===== src/rtl/key_reader.sv =====
// key_reader: debounces up to four active-low push buttons, tracks a
// debounced level per key and reports press, long-press and release events
// through a 4-entry FIFO with a valid/ready consumer interface.
//
// Handshake: evt_valid is high whenever the FIFO holds an entry. evt_key and
// evt_type show the oldest entry and stay stable until it is accepted. The
// head is removed on a rising clk_in edge where evt_valid and evt_ready are
// both high. evt_ready has no effect while evt_valid is low.
module key_reader #(
    parameter int          NUM_KEYS     = 3,
    parameter int unsigned DEBOUNCE_CYC = 240_000,
    parameter int unsigned LONG_CYC     = 24_000_000
) (
    input  logic                clk_in,
    input  logic                rst_n,
    input  logic [NUM_KEYS-1:0] key_in,
    output logic [NUM_KEYS-1:0] key_state,
    output logic                evt_valid,
    input  logic                evt_ready,
    output logic [1:0]          evt_key,
    output logic [1:0]          evt_type,
    output logic                evt_ovf
);

    localparam int DW = $clog2(DEBOUNCE_CYC + 1);
    localparam int LW = $clog2(LONG_CYC + 1);

    localparam logic [1:0] T_PRESS   = 2'b00;
    localparam logic [1:0] T_RELEASE = 2'b01;
    localparam logic [1:0] T_LONG    = 2'b10;

    logic [NUM_KEYS-1:0] sync1, sync2;
    logic [NUM_KEYS-1:0] state_q;
    logic [DW-1:0]       deb_cnt  [NUM_KEYS];
    logic [LW-1:0]       hold_cnt [NUM_KEYS];

    logic [NUM_KEYS-1:0] pend_press, pend_long, pend_rel;
    logic [NUM_KEYS-1:0] raise_press, raise_long, raise_rel;
    logic [NUM_KEYS-1:0] take_press, take_long, take_rel;

    logic [3:0] fifo_mem [4];
    logic [1:0] rd_ptr, wr_ptr;
    logic [2:0] count;
    logic       push, pop, can_push;
    logic [1:0] push_key, push_type;

    // Two-flop synchronizer; idles at 1 (button released) out of reset.
    always_ff @(posedge clk_in) begin
        if (!rst_n) begin
            sync1 <= '1;
            sync2 <= '1;
        end else begin
            sync1 <= key_in;
            sync2 <= sync1;
        end
    end

    // Per-key debounce and hold counters plus the delayed level for edge detection.
    always_ff @(posedge clk_in) begin
        if (!rst_n) begin
            key_state <= '0;
            state_q   <= '0;
            for (int k = 0; k < NUM_KEYS; k++) begin
                deb_cnt[k]  <= '0;
                hold_cnt[k] <= '0;
            end
        end else begin
            state_q <= key_state;
            for (int k = 0; k < NUM_KEYS; k++) begin
                // Buttons are active-low, key_state is active-high.
                if ((~sync2[k]) == key_state[k]) begin
                    deb_cnt[k] <= '0;
                end else if (deb_cnt[k] == DW'(DEBOUNCE_CYC - 1)) begin
                    key_state[k] <= ~key_state[k];
                    deb_cnt[k]   <= '0;
                end else begin
                    deb_cnt[k] <= deb_cnt[k] + 1'b1;
                end

                if (!key_state[k]) begin
                    hold_cnt[k] <= '0;
                end else if (hold_cnt[k] != LW'(LONG_CYC - 1)) begin
                    hold_cnt[k] <= hold_cnt[k] + 1'b1;
                end
            end
        end
    end

    // Event sources: level edges, and the single cycle the hold counter hits its limit.
    always_comb begin
        raise_press = key_state & ~state_q;
        raise_rel   = ~key_state & state_q;
        raise_long  = '0;
        for (int k = 0; k < NUM_KEYS; k++) begin
            raise_long[k] = key_state[k] &&
                            ((hold_cnt[k] + LW'(1)) == LW'(LONG_CYC - 1));
        end
    end

    // Fixed-priority pick of one pending flag: lowest key, then press, long, release.
    always_comb begin
        take_press = '0;
        take_long  = '0;
        take_rel   = '0;
        push       = 1'b0;
        push_key   = 2'b00;
        push_type  = T_PRESS;
        for (int k = 0; k < NUM_KEYS; k++) begin
            if (!push && can_push) begin
                if (pend_press[k]) begin
                    take_press[k] = 1'b1;
                    push          = 1'b1;
                    push_key      = 2'(k);
                    push_type     = T_PRESS;
                end else if (pend_long[k]) begin
                    take_long[k] = 1'b1;
                    push         = 1'b1;
                    push_key     = 2'(k);
                    push_type    = T_LONG;
                end else if (pend_rel[k]) begin
                    take_rel[k] = 1'b1;
                    push        = 1'b1;
                    push_key    = 2'(k);
                    push_type   = T_RELEASE;
                end
            end
        end
    end

    // Pending flags; a flag raised while still waiting is a lost event and trips the sticky overflow.
    always_ff @(posedge clk_in) begin
        if (!rst_n) begin
            pend_press <= '0;
            pend_long  <= '0;
            pend_rel   <= '0;
            evt_ovf    <= 1'b0;
        end else begin
            pend_press <= (pend_press & ~take_press) | raise_press;
            pend_long  <= (pend_long  & ~take_long)  | raise_long;
            pend_rel   <= (pend_rel   & ~take_rel)   | raise_rel;
            if (|(raise_press & pend_press & ~take_press) ||
                |(raise_long  & pend_long  & ~take_long)  ||
                |(raise_rel   & pend_rel   & ~take_rel)) begin
                evt_ovf <= 1'b1;
            end
        end
    end

    // A pop frees the head slot in the same edge, so a full FIFO can still take a push.
    assign pop      = evt_valid & evt_ready;
    assign can_push = (count != 3'd4) || pop;

    // Event FIFO storage and pointers.
    always_ff @(posedge clk_in) begin
        if (!rst_n) begin
            rd_ptr <= '0;
            wr_ptr <= '0;
            count  <= '0;
            for (int i = 0; i < 4; i++) begin
                fifo_mem[i] <= '0;
            end
        end else begin
            if (push) begin
                fifo_mem[wr_ptr] <= {push_key, push_type};
                wr_ptr           <= wr_ptr + 1'b1;
            end
            if (pop) begin
                rd_ptr <= rd_ptr + 1'b1;
            end
            case ({push, pop})
                2'b10:   count <= count + 3'd1;
                2'b01:   count <= count - 3'd1;
                default: count <= count;
            endcase
        end
    end

    assign evt_valid = (count != 3'd0);
    assign evt_key   = evt_valid ? fifo_mem[rd_ptr][3:2] : 2'b00;
    assign evt_type  = evt_valid ? fifo_mem[rd_ptr][1:0] : 2'b00;

endmodule


===== config.mk =====
export PLATFORM = ihp-sg13g2
export DESIGN_NAME = key_reader
export DESIGN_NICKNAME = d
export VERILOG_FILES = /design/src/rtl/key_reader.sv
export SDC_FILE = /design/constraint.sdc
export NUM_CORES = 1
export LEC_CHECK = 0
export BUFFER_PORTS_ARGS = -buffer_cell sg13g2_buf_4
export CORE_ASPECT_RATIO = 1.75
export CORE_MARGIN = 17
export CORE_UTILIZATION = 65
export DETAILED_ROUTE_END_ITERATION = 6
export PLACE_DENSITY = 0.88
export REMOVE_ABC_BUFFERS = 1
export SETUP_SLACK_MARGIN = 0.4
export SLEW_MARGIN = 20
export SYNTH_ARGS = -nofsm -noshare
export SYNTH_HDL_FRONTEND = slang
export SYNTH_SLANG_ARGS = --single-unit

===== constraint.sdc =====
create_clock -name clk_in -period 3.5 [get_ports clk_in]
set_input_delay 0.525 -clock clk_in [delete_from_list [all_inputs] [get_ports clk_in]]
set_output_delay 0.525 -clock clk_in [all_outputs]
set_load 0.005 [all_outputs]

==> results of run 1 <==
worst reg2reg max path: stages (launching register included):
cell	delay [ps]
dfrbpq_1	220
nand4_1	280
nor4_2	390
nand4_1	350
nor2_1	170
nand3_1	120
mux2_1	140
metrics by stage:
stage / hold slack [ps] / setup slack, ps / std cells / utilization
final: 270 / 1700 / 1151 / 0.778
after global routing: 273 / 1530 / 1151 / 0.778
after CTS: 271 / 1720 / 1151 / 0.778
after detailed placement: 264 / 1730 / 1086 / 0.713
after global placement: 254 / 1840 / 1086 / 0.713
after floorplan: 252 / 2050 / 1049 / -
cell families after synthesis:
| logic type | share of synthesized area |
|---|---|
| AO/OA/AOI/OAI | 0.0494 |
| XOR/XNOR | 0.101 |
| buffers and inverters | 0.0441 |
| flip-flops | 0.531 |
| multiplexers | 0.0228 |
| other | 0.000447 |
| AND/OR/NAND/NOR | 0.252 |
flip-flops by register name, indices dropped and copies added, names as in the netlist, named ones only:
name and flops:
pend_rel 3, fifo_mem 16, rd_ptr 2, pend_press 3
key_state 3, evt_ovf 1, hold_cnt 75, state_q 3
sync2 3, sync1 3, deb_cnt 54, count 3
pend_long 3, wr_ptr 2
power groups by stage:
stage               sequential (mW)  combinational [mW]  clock, mW
floorplan                      2.75              0.0263          0
global placement               2.75              0.0372          0
detailed placement             2.75              0.0373          0
CTS                            2.72              0.0378       2.03
global route                   2.72              0.0492       2.12
finish                         2.72              0.0427       2.01
synthesized netlist by cell type, types with 7 or more instances:
cell / n / area share
nor3_1: 17 / 0.0095
or2_1: 7 / 0.0039
xor2_1: 66 / 0.059
nor2b_1: 16 / 0.0089
inv_1: 25 / 0.0084
nand2_1: 68 / 0.030
dfrbpq_1: 176 / 0.53
nand3_1: 42 / 0.023
a21oi_1: 56 / 0.031
nor4_1: 16 / 0.011
nor2_1: 139 / 0.062
and4_1: 13 / 0.012
and3_1: 12 / 0.0094
nand4_1: 42 / 0.028
and2_1: 31 / 0.017
o21ai_1: 21 / 0.012
mux2_1: 12 / 0.013
xnor2_1: 47 / 0.042
buf_2: 14 / 0.0078
buf_1: 45 / 0.020
nand2b_1: 36 / 0.020
routing by layer:
layer | routed length [um] | GRT usage | vias to the layer above
Metal5 | 0 | 0 | -
Metal4 | 974 | 0.00147 | 0
Metal1 | - | - | 3538
Metal2 | 15900 | 0.290 | 2935
Metal3 | 7780 | 0.104 | 176
worst paths after layout:
kind	startpoint	end	slack (ps)	cells after the start
worst min-delay path	sync1[2]	sync2[2]	270	1
worst min register to register	sync1[2]	sync2[2]	270	1
worst max-delay path	hold_cnt[1][2]	hold_cnt[1][22]	1700	6
worst max register to register	hold_cnt[1][2]	hold_cnt[1][22]	1700	6
layout make-up:
class / instances / area, um2
clock buffers: 49 / 1500
clock inverters: 16 / 87.1
fillers: 939 / 5390
inverters: 26 / 143
multi-input cells: 671 / 6900
flip-flops and latches: 176 / 8620
tie cells: 176 / 1280
repair buffers: 37 / 370
==> metrics list, run 1 <==
- Placer Congestion: 0.443
* Total design power: 4.78 mW
* Top achievable clock speed: 0.556 GHz
* Via Count: 6,649
* Crit path arrival time: 2050 ps
- The first global-routing pass estimated 40,900 um of wire.
* Crit path buffers/inverters: 0
* Die X-Extent: 154 um
- Max-slew violation count: 0
- The synthesized netlist occupies a cell area of 16,200 um2.
- Row generation in the floorplan step produced 54 rows.
- The number of gates resized after CTS was 0.
* Total wirelength of the detailed-routed design: 24,700 um
- 15 I/O pins were placed.
- DR WL/cell: 21.4 um
- The initial utilization of the core area, before any placement, comes to 0.669.
- Counting I/O delays and the setup requirement, the final critical path takes 1800 ps.
- The number of max-fanout violations in the final report came to 1.
- Antenna violations before repair: 0
- Vias in the first global route: 6,516
- The clock tree synthesis step divided the H-tree into 5 levels.
- Share of total power consumed by net switching: 0.143
- Postcts setup bufs: 0
- Maximum root-to-sink buffer count: 3
* DRC violation count after routing: 0
- Among all flip-flop cells after synthesis, the most frequent one is dfrbpq_1.
- Share of post-route cells with drive strength above 1: 0.0608
* Final standard cell area without fillers: 18,900 um2
* Comb pwr share: 0.009
- Clock tree from TritonCTS: done
- First drt pass iteration count: 5
- Final worst path period share: 0.514
- For this design, the CTS-stage hold fixing added 0 buffers.
- Tap Cells: 0
* Number of CTS-inserted buffers: 49
- Final hold violation count: 0
- VDD sags by at most 6.51 mV.
- The final reports fail on fanout limit.
- Of all nets on the critical path, the largest fanout is 6.
- CP Capture Type: flip-flop
* Clk pin slew, worst setup/hold paths: 30 ps
* Total number of yosys warnings: 1
- Number of clock sinks: 176
- Summed over all nets, the switching power comes to 0.682 mW.
- Quantity of I/O buffers inserted on ports: 14
* Max stage delay on crit path: 390 ps
- Largest net degree at the start of global routing: 17
- Half-perimeter wire length after detailed placement: 17,500 um
- The die covers 37,300 um2.
- Summing all placed instances gives a cell area of 17,300 um2.
* Run status: finished, violations left
- Counting every instance in the synthesized netlist gives 940.
* Post-synthesis cell type count: 35
- Setup violation total in the final timing report: 0
- The share of total power dissipated in the clock network is 0.421.
- Of the total power, registers draw 0.570.
- The repair_antennas step left the layout with diodes totalling 0.
* Total of max-cap violations: 0
- The core region is 24,300 um2.
- The worst setup path is launched from a flip-flop.
- Required time reported for the critical path endpoint: 3750 ps
- The count of nets left with antenna violations once routing finished came out at 0.
- Average size of a mapped cell: 17.3 um2
- Leakage: 454 nW
- For the final routed database, the setup TNS stands at 0 ps.
- Critical path class: reg2reg
* Kind of path behind the tightest hold check: reg2reg
- Dividing the detail-routed via count by the number of cells gives 5.78.
- Slew @ Worst Pin: 412 ps
- Across the routed clock network, the largest skew measured is 8.75 ps.
* Max-Slew Margin vs Limit: 0.836
- Commonest cells after routing, fill and taps aside: dfrbpq_1 (176), tiehi (176), nor2_1 (139)
- Internal power comes to 4.10 mW.
- In this run the vertical extent of the chip is 243 um.
- The later pin in the worst-skew pair is clocked with a latency of 370 ps.
- Cells traversed along the worst timing path: nand4_1 -> nor4_2 -> nand4_1 -> nor2_1 -> nand3_1 -> mux2_1
- Post-synthesis to final-layout area growth: 16.4%
- After the last flow step, the layout net total stands at 1,143.
- Setup repair after global routing left no endpoint under its margin.
- Summed over all layers, the global routing overflow is 0.
- The detailed router finished its first iteration with 524 violations.
- Synthesis inferred 176 register bits.
* Dominant delay contributor by cell family on the critical path: simple AND/OR/NAND/NOR gates
* Cell seen most often among critical-path stages: nand4_1
- GR Util All Layers: 0.0931
* P per Cell Area: 253 nW/um2
* Root cell of the clock tree: buf_8
- Slowest stage cell, crit path: nor4_2
- The share of the Yosys chip area taken by registers is 0.531.
(Power assumes the default switching activity.)
==> inputs of run 2 (changes only) <==
--- a/config.mk
+++ b/config.mk
@@ -8,9 +8,9 @@
 export BUFFER_PORTS_ARGS = -buffer_cell sg13g2_buf_4
 export CORE_ASPECT_RATIO = 1.75
 export CORE_MARGIN = 17
-export CORE_UTILIZATION = 65
+export CORE_UTILIZATION = 62
 export DETAILED_ROUTE_END_ITERATION = 6
-export PLACE_DENSITY = 0.88
+export PLACE_DENSITY = 0.84
 export REMOVE_ABC_BUFFERS = 1
 export SETUP_SLACK_MARGIN = 0.4
 export SLEW_MARGIN = 20
==> constraint.sdc (replaced) <==
create_clock -name clk_in -period 1.8 [get_ports clk_in]
set_input_delay 0.27 -clock clk_in [delete_from_list [all_inputs] [get_ports clk_in]]
set_output_delay 0.27 -clock clk_in [all_outputs]
set_load 0.005 [all_outputs]
==> metrics list, run 2 (synthesis gave the netlist of run 1 again) <==
* Clk pin slew, worst setup/hold paths: 30 ps (about the same)
* DRC violation count after routing: 0 (unchanged)
- Clock tree synthesis selected as its root buffer the cell buf_8.
* Worst vdd ir: 7.31 mV (+12%)
- Leakage: 505 nW (+11%)
- Share of post-route cells with drive strength above 1: 0.117 (+0.0560)
- The area of the core region is 25,800 um2 (+6.2%).
* First drt pass iteration count: 5 (unchanged)
* Half-perimeter wire length after detailed placement: 16,800 um (-3.9%)
- Number of cell instances on the worst register-to-register path: 9 (+3)
- The total power consumption of the routed design was 9.33 mW (+95%).
- The final-report hold violation count came to 0 (unchanged).
- The data arrival time of the worst path is 1680 ps (-370 ps).
- The worst hold path belongs to the class in2reg.
* Die X-Extent: 156 um (+1.9%)
- Clock network latency to the later pin of the worst-skew pair: 370 ps (about the same)
* Vias in the first global route: 6,700 (+2.8%)
- Leaving out fill and tap cells, the most frequent cells in the layout are tiehi (176), dfrbpq_1 (147), nor2_1 (137).
- The worst hold slack after final layout was 64.6 ps (-205 ps).
* Failing checks: fanout limit
- The placement-stage worst setup slack is 269 ps (-1460 ps).
- Top achievable clock speed: 0.699 GHz (+26%)
- The number of slew-limit violations in the final report was 0 (unchanged).
- Antenna violations before repair: 0 (unchanged)
- The total wire length came to 26,300 um (+6.7%).
- Worst setup slack after layout: 369 ps (-1330 ps)
* CP Capture Type: flip-flop
- The number of clock sinks was 176 (unchanged).
* RSZ-0062 raised after global routing: yes
* Count of fill cells added during filler insertion: 1,013 (+7.9%)
* DR WL/cell: 21.3 um (-0.43%)
* Max-Slew Margin vs Limit: 0.881 (+0.0452)
- Number of design-rule violations left by the first detailed-router iteration: 414 (-21%)
* Crit path capture: hold_cnt[1][22]
- The wire length of the first global-routing pass was 41,100 um (+0.44%).
* Minimum period implied by the final worst setup slack: 1430 ps (-367 ps)
- Slew @ Worst Pin: 299 ps (-113 ps)
- hold_cnt holds more flip-flops than any other register.
- Count of hold buffers inserted by post-cts repair: 0 (unchanged)
* Height of the chip: 248 um (+2.1%)
- P per Cell Area: 472 nW/um2 (+87%)
- The worst setup path is of the reg2reg kind.
- The library cell used most frequently in the layout, excluding fill and tap cells, is tiehi.
- The endpoint required time on the critical path came to 2050 ps (-1700 ps).
- Launching element type of the critical path: flip-flop
* Detailed-routing wirelength on Metal2: 16,800 um (+5.4%)
- Count of antenna-violating nets left after detailed routing: 0 (unchanged)
- Global route overflow: 0 (unchanged)
* Setup slack on the worst flop-to-flop path: 370 ps (-1330 ps)
- GR Util All Layers: 0.0892 (-0.00387)
* Number of primary I/O pins: 15 (unchanged)
- Largest net degree at the start of global routing: 17 (unchanged)
- The quantity of I/O buffers inserted on ports was 14 (unchanged).
- Rows: 56 (+3.7%)
- Via-per-instance ratio: 5.77 (-0.19%)
* Die Area: 38,800 um2 (+4.0%)
- Via Count: 7,109 (+6.9%)
* Clock tree from TritonCTS: done
* Number of flip-flops under the largest register name: 75 (unchanged)
- The final setup violation count came to 0 (unchanged).
* Number of CTS-inserted buffers: 49 (unchanged)
* Deepest level of the CTS H-tree: 5 (unchanged)
- The post-route clock skew was 7.18 ps (-1.57 ps).
- The initial cell density of the core was 0.630 (-0.0391).
- The final weighted congestion of routability-driven global placement is 0.441 (-0.61%).
- Total of max-cap violations: 0 (unchanged)
* Run status: finished, violations left
- The buffer depth of the longest clock path came to 3 (unchanged).
- The most critical setup path has its startpoint at hold_cnt[1][4].
- The net count reported at finish is 1,225 (+7.2%).
- Tap Cells: 0 (unchanged)
- Compared with the post-synthesis result, the final layout area differs by 21.6%.
- Number of max-fanout violations in the final report: 1 (unchanged)
- Sum of negative setup slack: 0 ps (unchanged)
- Final worst path period share: 0.795 (+0.281)
- Total length of routed Metal4 wires: 1200 um (+23%)
- Metal3 WL post-DR: 8340 um (+7.2%)
- Terminus of the critical flop-to-flop path: hold_cnt[1][22]
- Post-layout utilization of the core: 0.766 (-0.0123)
* Leading registers by flop count: hold_cnt: 75 flops, deb_cnt: 54 flops, fifo_mem: 16 flops
- Count of inserted antenna diode cells: 0 (unchanged)
- In this run the critical register-to-register path is launched from hold_cnt[1][4].
* Largest fanout on the critical path: 5 (-1)
==> run 2: metal layers <==
layer   GRT usage  vias up  part of all wire
Metal3      0.107      225              0.32
Metal1          -     3701                 -
Metal5          0        -                 0
Metal2      0.264     3183              0.64
Metal4    0.00240        0             0.046
==> run 2: through the flow <==
step / cells / area, um2
finish: 1233 / 19800
global route: 1233 / 19800
CTS: 1185 / 19200
detailed placement: 1100 / 17400
global placement: 1100 / 17400
floorplan: 1049 / 16900
==> run 2: worst min-delay path by stage <==
| stage | start | slack [ps] | endpoint | depth (start not counted) |
|---|---|---|---|---|
| after floorplan | sync1[0] | 250 | sync2[0] | 1 |
| after global placement | sync1[2] | 260 | sync2[2] | 1 |
| after detailed placement | sync1[2] | 260 | sync2[2] | 1 |
| after CTS | key_in[1] | 40 | sync1[1] | 2 |
| after global routing | key_in[1] | 40 | sync1[1] | 2 |
| final | key_in[1] | 60 | sync1[1] | 2 |
==> run 2: layout make-up <==
cell class / count / area [um2] / area share
clock inverter: 16 / 87.1 / 0.00441
clock buffer: 49 / 1500 / 0.0761
inverter: 26 / 143 / 0.00725
tie: 176 / 1280 / 0.0646
multi-input combinational: 671 / 7050 / 0.357
timing repair buffer: 119 / 1030 / 0.0520
sequential: 176 / 8670 / 0.439
==> run 2: timing repair <==
item / 4_1_cts / 5_1_grt
cloned: 0 / 0
setup buffers: 20 / 48
endpoints found under the setup margin: 74 / 96
resized for setup: 8 / 59
pin swaps: 15 / 38
==> run 2: worst max-delay path, stage by stage (launching register included) <==
cell	delay (ps)
dfrbpq_2	190
nand4_1	110
buf_2	110
nor4_2	140
buf_2	140
nand4_1	160
buf_1	110
nor2_2	70
nand3_1	110
mux2_1	160
==> run 2: power by group <==
group	switching [mW]	internal [mW]
Combinational	0.0689	0.0154
Clock	1.29	2.66
Sequential	0.00328	5.30
Total	1.36	7.97
==> inputs of run 3 (changes only) <==
==> constraint.sdc (replaced) <==
create_clock -name clk_in -period 1.5 [get_ports clk_in]
set_input_delay 0.225 -clock clk_in [delete_from_list [all_inputs] [get_ports clk_in]]
set_output_delay 0.225 -clock clk_in [all_outputs]
set_load 0.005 [all_outputs]
==> metrics list, run 3 (synthesis gave the netlist of run 1 again) <==
* Slowest stage cell, crit path: dfrbpq_2
* CP Capture Type: flip-flop
* Quantity of I/O buffers inserted on ports: 14 (unchanged)
- The standard-cell row count was 56 (unchanged).
- The flip-flop count of the largest register, all copies and words added is 75 (unchanged).
- The endpoint required time on the critical path is 1730 ps (-320 ps).
- Metal3 WL post-DR: 13,200 um (+58%)
* Max-slew violation count: 0 (unchanged)
- Failing checks: fanout limit
- The number of iterations in the first detailed-routing pass was 5 (unchanged).
- Minimum period implied by the final worst setup slack: 1460 ps (+26.5 ps)
- The worst setup path is of the reg2reg kind.
- Global route overflow: 0 (unchanged)
- Number of clock sinks: 176 (unchanged)
- Tap Cells: 0 (unchanged)
- Clock network latency to the later pin of the worst-skew pair: 380 ps (about the same)
- The fraction of final layout cells sized beyond drive strength 1 came to 0.277 (+0.160).
- The initial cell density of the core is 0.630 (unchanged).
* Worst vdd ir: 14.9 mV (+100%)
- GR Util All Layers: 0.112 (+0.0232)
* Deepest level of the CTS H-tree: 5 (unchanged)
* Setup violation total in the final timing report: 0 (unchanged)
- The top-level port count is 15 (unchanged).
* Number of design-rule violations left by the first detailed-router iteration: 865 (+110%)
- The routed length on Metal4 is 6650 um (+450%).
- The post-route clock skew is 11.4 ps (+4.18 ps).
* Total design power: 11.4 mW (+22%)
* P per Cell Area: 518 nW/um2 (+9.7%)
- Core Region: 25,800 um2 (unchanged)
- The routed via count divided by cell count came to 6.68 (+16%).
- The number of global-route vias before repair is 7,606 (+14%).
- Final worst path period share: 0.972 (+0.177)
- The relative slew slack is 0.890 (+0.00959).
* Total of max-cap violations: 0 (unchanged)
- In this design, the largest share of critical-path delay is due to simple AND/OR/NAND/NOR gates.
- The buffers plus inverters on the worst setup path was 4 (+1).
- Final Hold Slack: 32.5 ps (-32.2 ps)
- DR WL/cell: 31.4 um (+47%)
- Clk pin slew, worst setup/hold paths: 30 ps (about the same)
- The final-report hold violation count was 0 (unchanged).
* Detailed-routing wirelength on Metal2: 23,200 um (+38%)
- The number of CTS-inserted buffers was 49 (unchanged).
* Maximum root-to-sink buffer count: 3 (unchanged)
* Largest net degree at the start of global routing: 17 (unchanged)
- Top achievable clock speed: 0.686 GHz (-1.8%)
- Leading registers by flop count: hold_cnt: 75 flops, deb_cnt: 54 flops, fifo_mem: 16 flops
* Setup slack on the worst flop-to-flop path: 40 ps (-330 ps)
- Crit path arrival time: 1690 ps (about the same)
- Post-synthesis to final-layout area growth: 35.7%
* Number of max-fanout violations in the final report: 1 (unchanged)
* Worst slack at placement: 78.0 ps (-191 ps)
- Setup repair after global routing could not meet its margin everywhere.
* Max stage delay on crit path: 200 ps (about the same)
* Root cell of the clock tree: buf_8
- The number of routed nets with antenna violations is 0 (unchanged).
- Cells traversed along the worst timing path: nand4_1 -> buf_2 -> nor3_2 -> buf_1 -> buf_2 -> buf_8 -> nand4_1 -> xnor2_1 -> nor2_1
* Half-perimeter wire length after detailed placement: 17,700 um (+5.3%)
- Commonest cells after routing, fill and taps aside: tiehi (176), buf_1 (161), dfrbpq_1 (108)
- The net count reported at finish came to 1,362 (+11%).
- Top reg by flops: hold_cnt
- The die span in y came to 248 um (unchanged).
- Clock tree from TritonCTS: done
* Slew @ Worst Pin: 275 ps (-24.0 ps)
- Via Count: 9,148 (+29%)
* Kind of path behind the tightest hold check: in2reg
* Global-route wire length before repair: 50,800 um (+24%)
- Die X-Extent: 156 um (unchanged)
- The largest fanout on the critical path is 4 (-1).
- The cell leakage power came to 443 nW (-12%).
- The flow ran to the end, but the final reports show violations.
* Launching element type of the critical path: flip-flop
- Placer Congestion: 0.439 (-0.32%)
- Die Area: 38,800 um2 (unchanged)
- The final worst setup slack came to 42.4 ps (-326 ps).
* DRC violation count after routing: 0 (unchanged)
- The library cell used most frequently in the layout, excluding fill and tap cells, is tiehi.
- Total wirelength of the detailed-routed design: 43,000 um (+64%)
- The number of antenna violations at the first check in global routing is 0 (unchanged).
- Count of inserted antenna diode cells: 0 (unchanged)
-- run 3: cell types whose count changed in the layout (fill, tap and decap cells not counted), sizes merged --
cell / delta
buf: +135
dlygate4sd3: +2
-- run 3: metrics by stage --
| step | cell area, um2 | utilization | cells | TNS (ps) |
|---|---|---|---|---|
| after floorplan | 16900 | - | 1049 | 0 |
| after global placement | 17700 | 0.685 | 1134 | 0 |
| after detailed placement | 17700 | 0.685 | 1134 | 0 |
| after CTS | 20900 | 0.811 | 1317 | 0 |
| after global routing | 22000 | 0.854 | 1370 | -110 |
| final | 22000 | 0.854 | 1370 | 0 |
-- run 3: per-layer routing --
metal,share of wire,track usage
Metal5,0.00035,0
Metal4,0.15,0.0102
Metal3,0.31,0.123
Metal2,0.54,0.339
-- run 3: what timing repair did --
action / in CTS / in global routing
gates resized for setup: 178 / 154
endpoints found under the hold margin: 2 / 0
hold buffers: 2 / 0
setup endpoints to repair: 152 / 160
setup buffers: 116 / 53
pin swaps: 115 / 85
cloned: 0 / 0
-- run 3: area by class of cell --
cell class                      count  area, um2
Timing Repair Buffer              256       2630
Fill cell                         682       3760
Tie cell                          176       1280
Clock buffer                       49       1500
Clock inverter                     16       87.1
Sequential cell                   176       8750
Multi-Input combinational cell    671       7660
Inverter                           26        143
-- run 3: worst register-to-register path, stage delays in order (launching register included) --
cell,delay (ps)
dfrbpq_2,200
nand4_1,170
buf_2,140
nor3_2,120
buf_1,110
buf_2,100
buf_8,80
nand4_1,150
xnor2_1,130
nor2_1,100
-- run 3: where the power goes --
part / internal [mW] / total (mW) / switching (mW)
Sequential: 6.35 / 6.36 / 0.00361
Clock: 3.20 / 4.92 / 1.71
Combinational: 0.0318 / 0.149 / 0.117
-- run 3: final timing paths --
path,startpoint,to,cells after the start
worst max-delay path,hold_cnt[0][4],hold_cnt[0][12],9
worst min register to register,sync1[1],sync2[1],1
worst max register to register,hold_cnt[0][4],hold_cnt[0][12],9
worst min-delay path,key_in[2],sync1[2],2
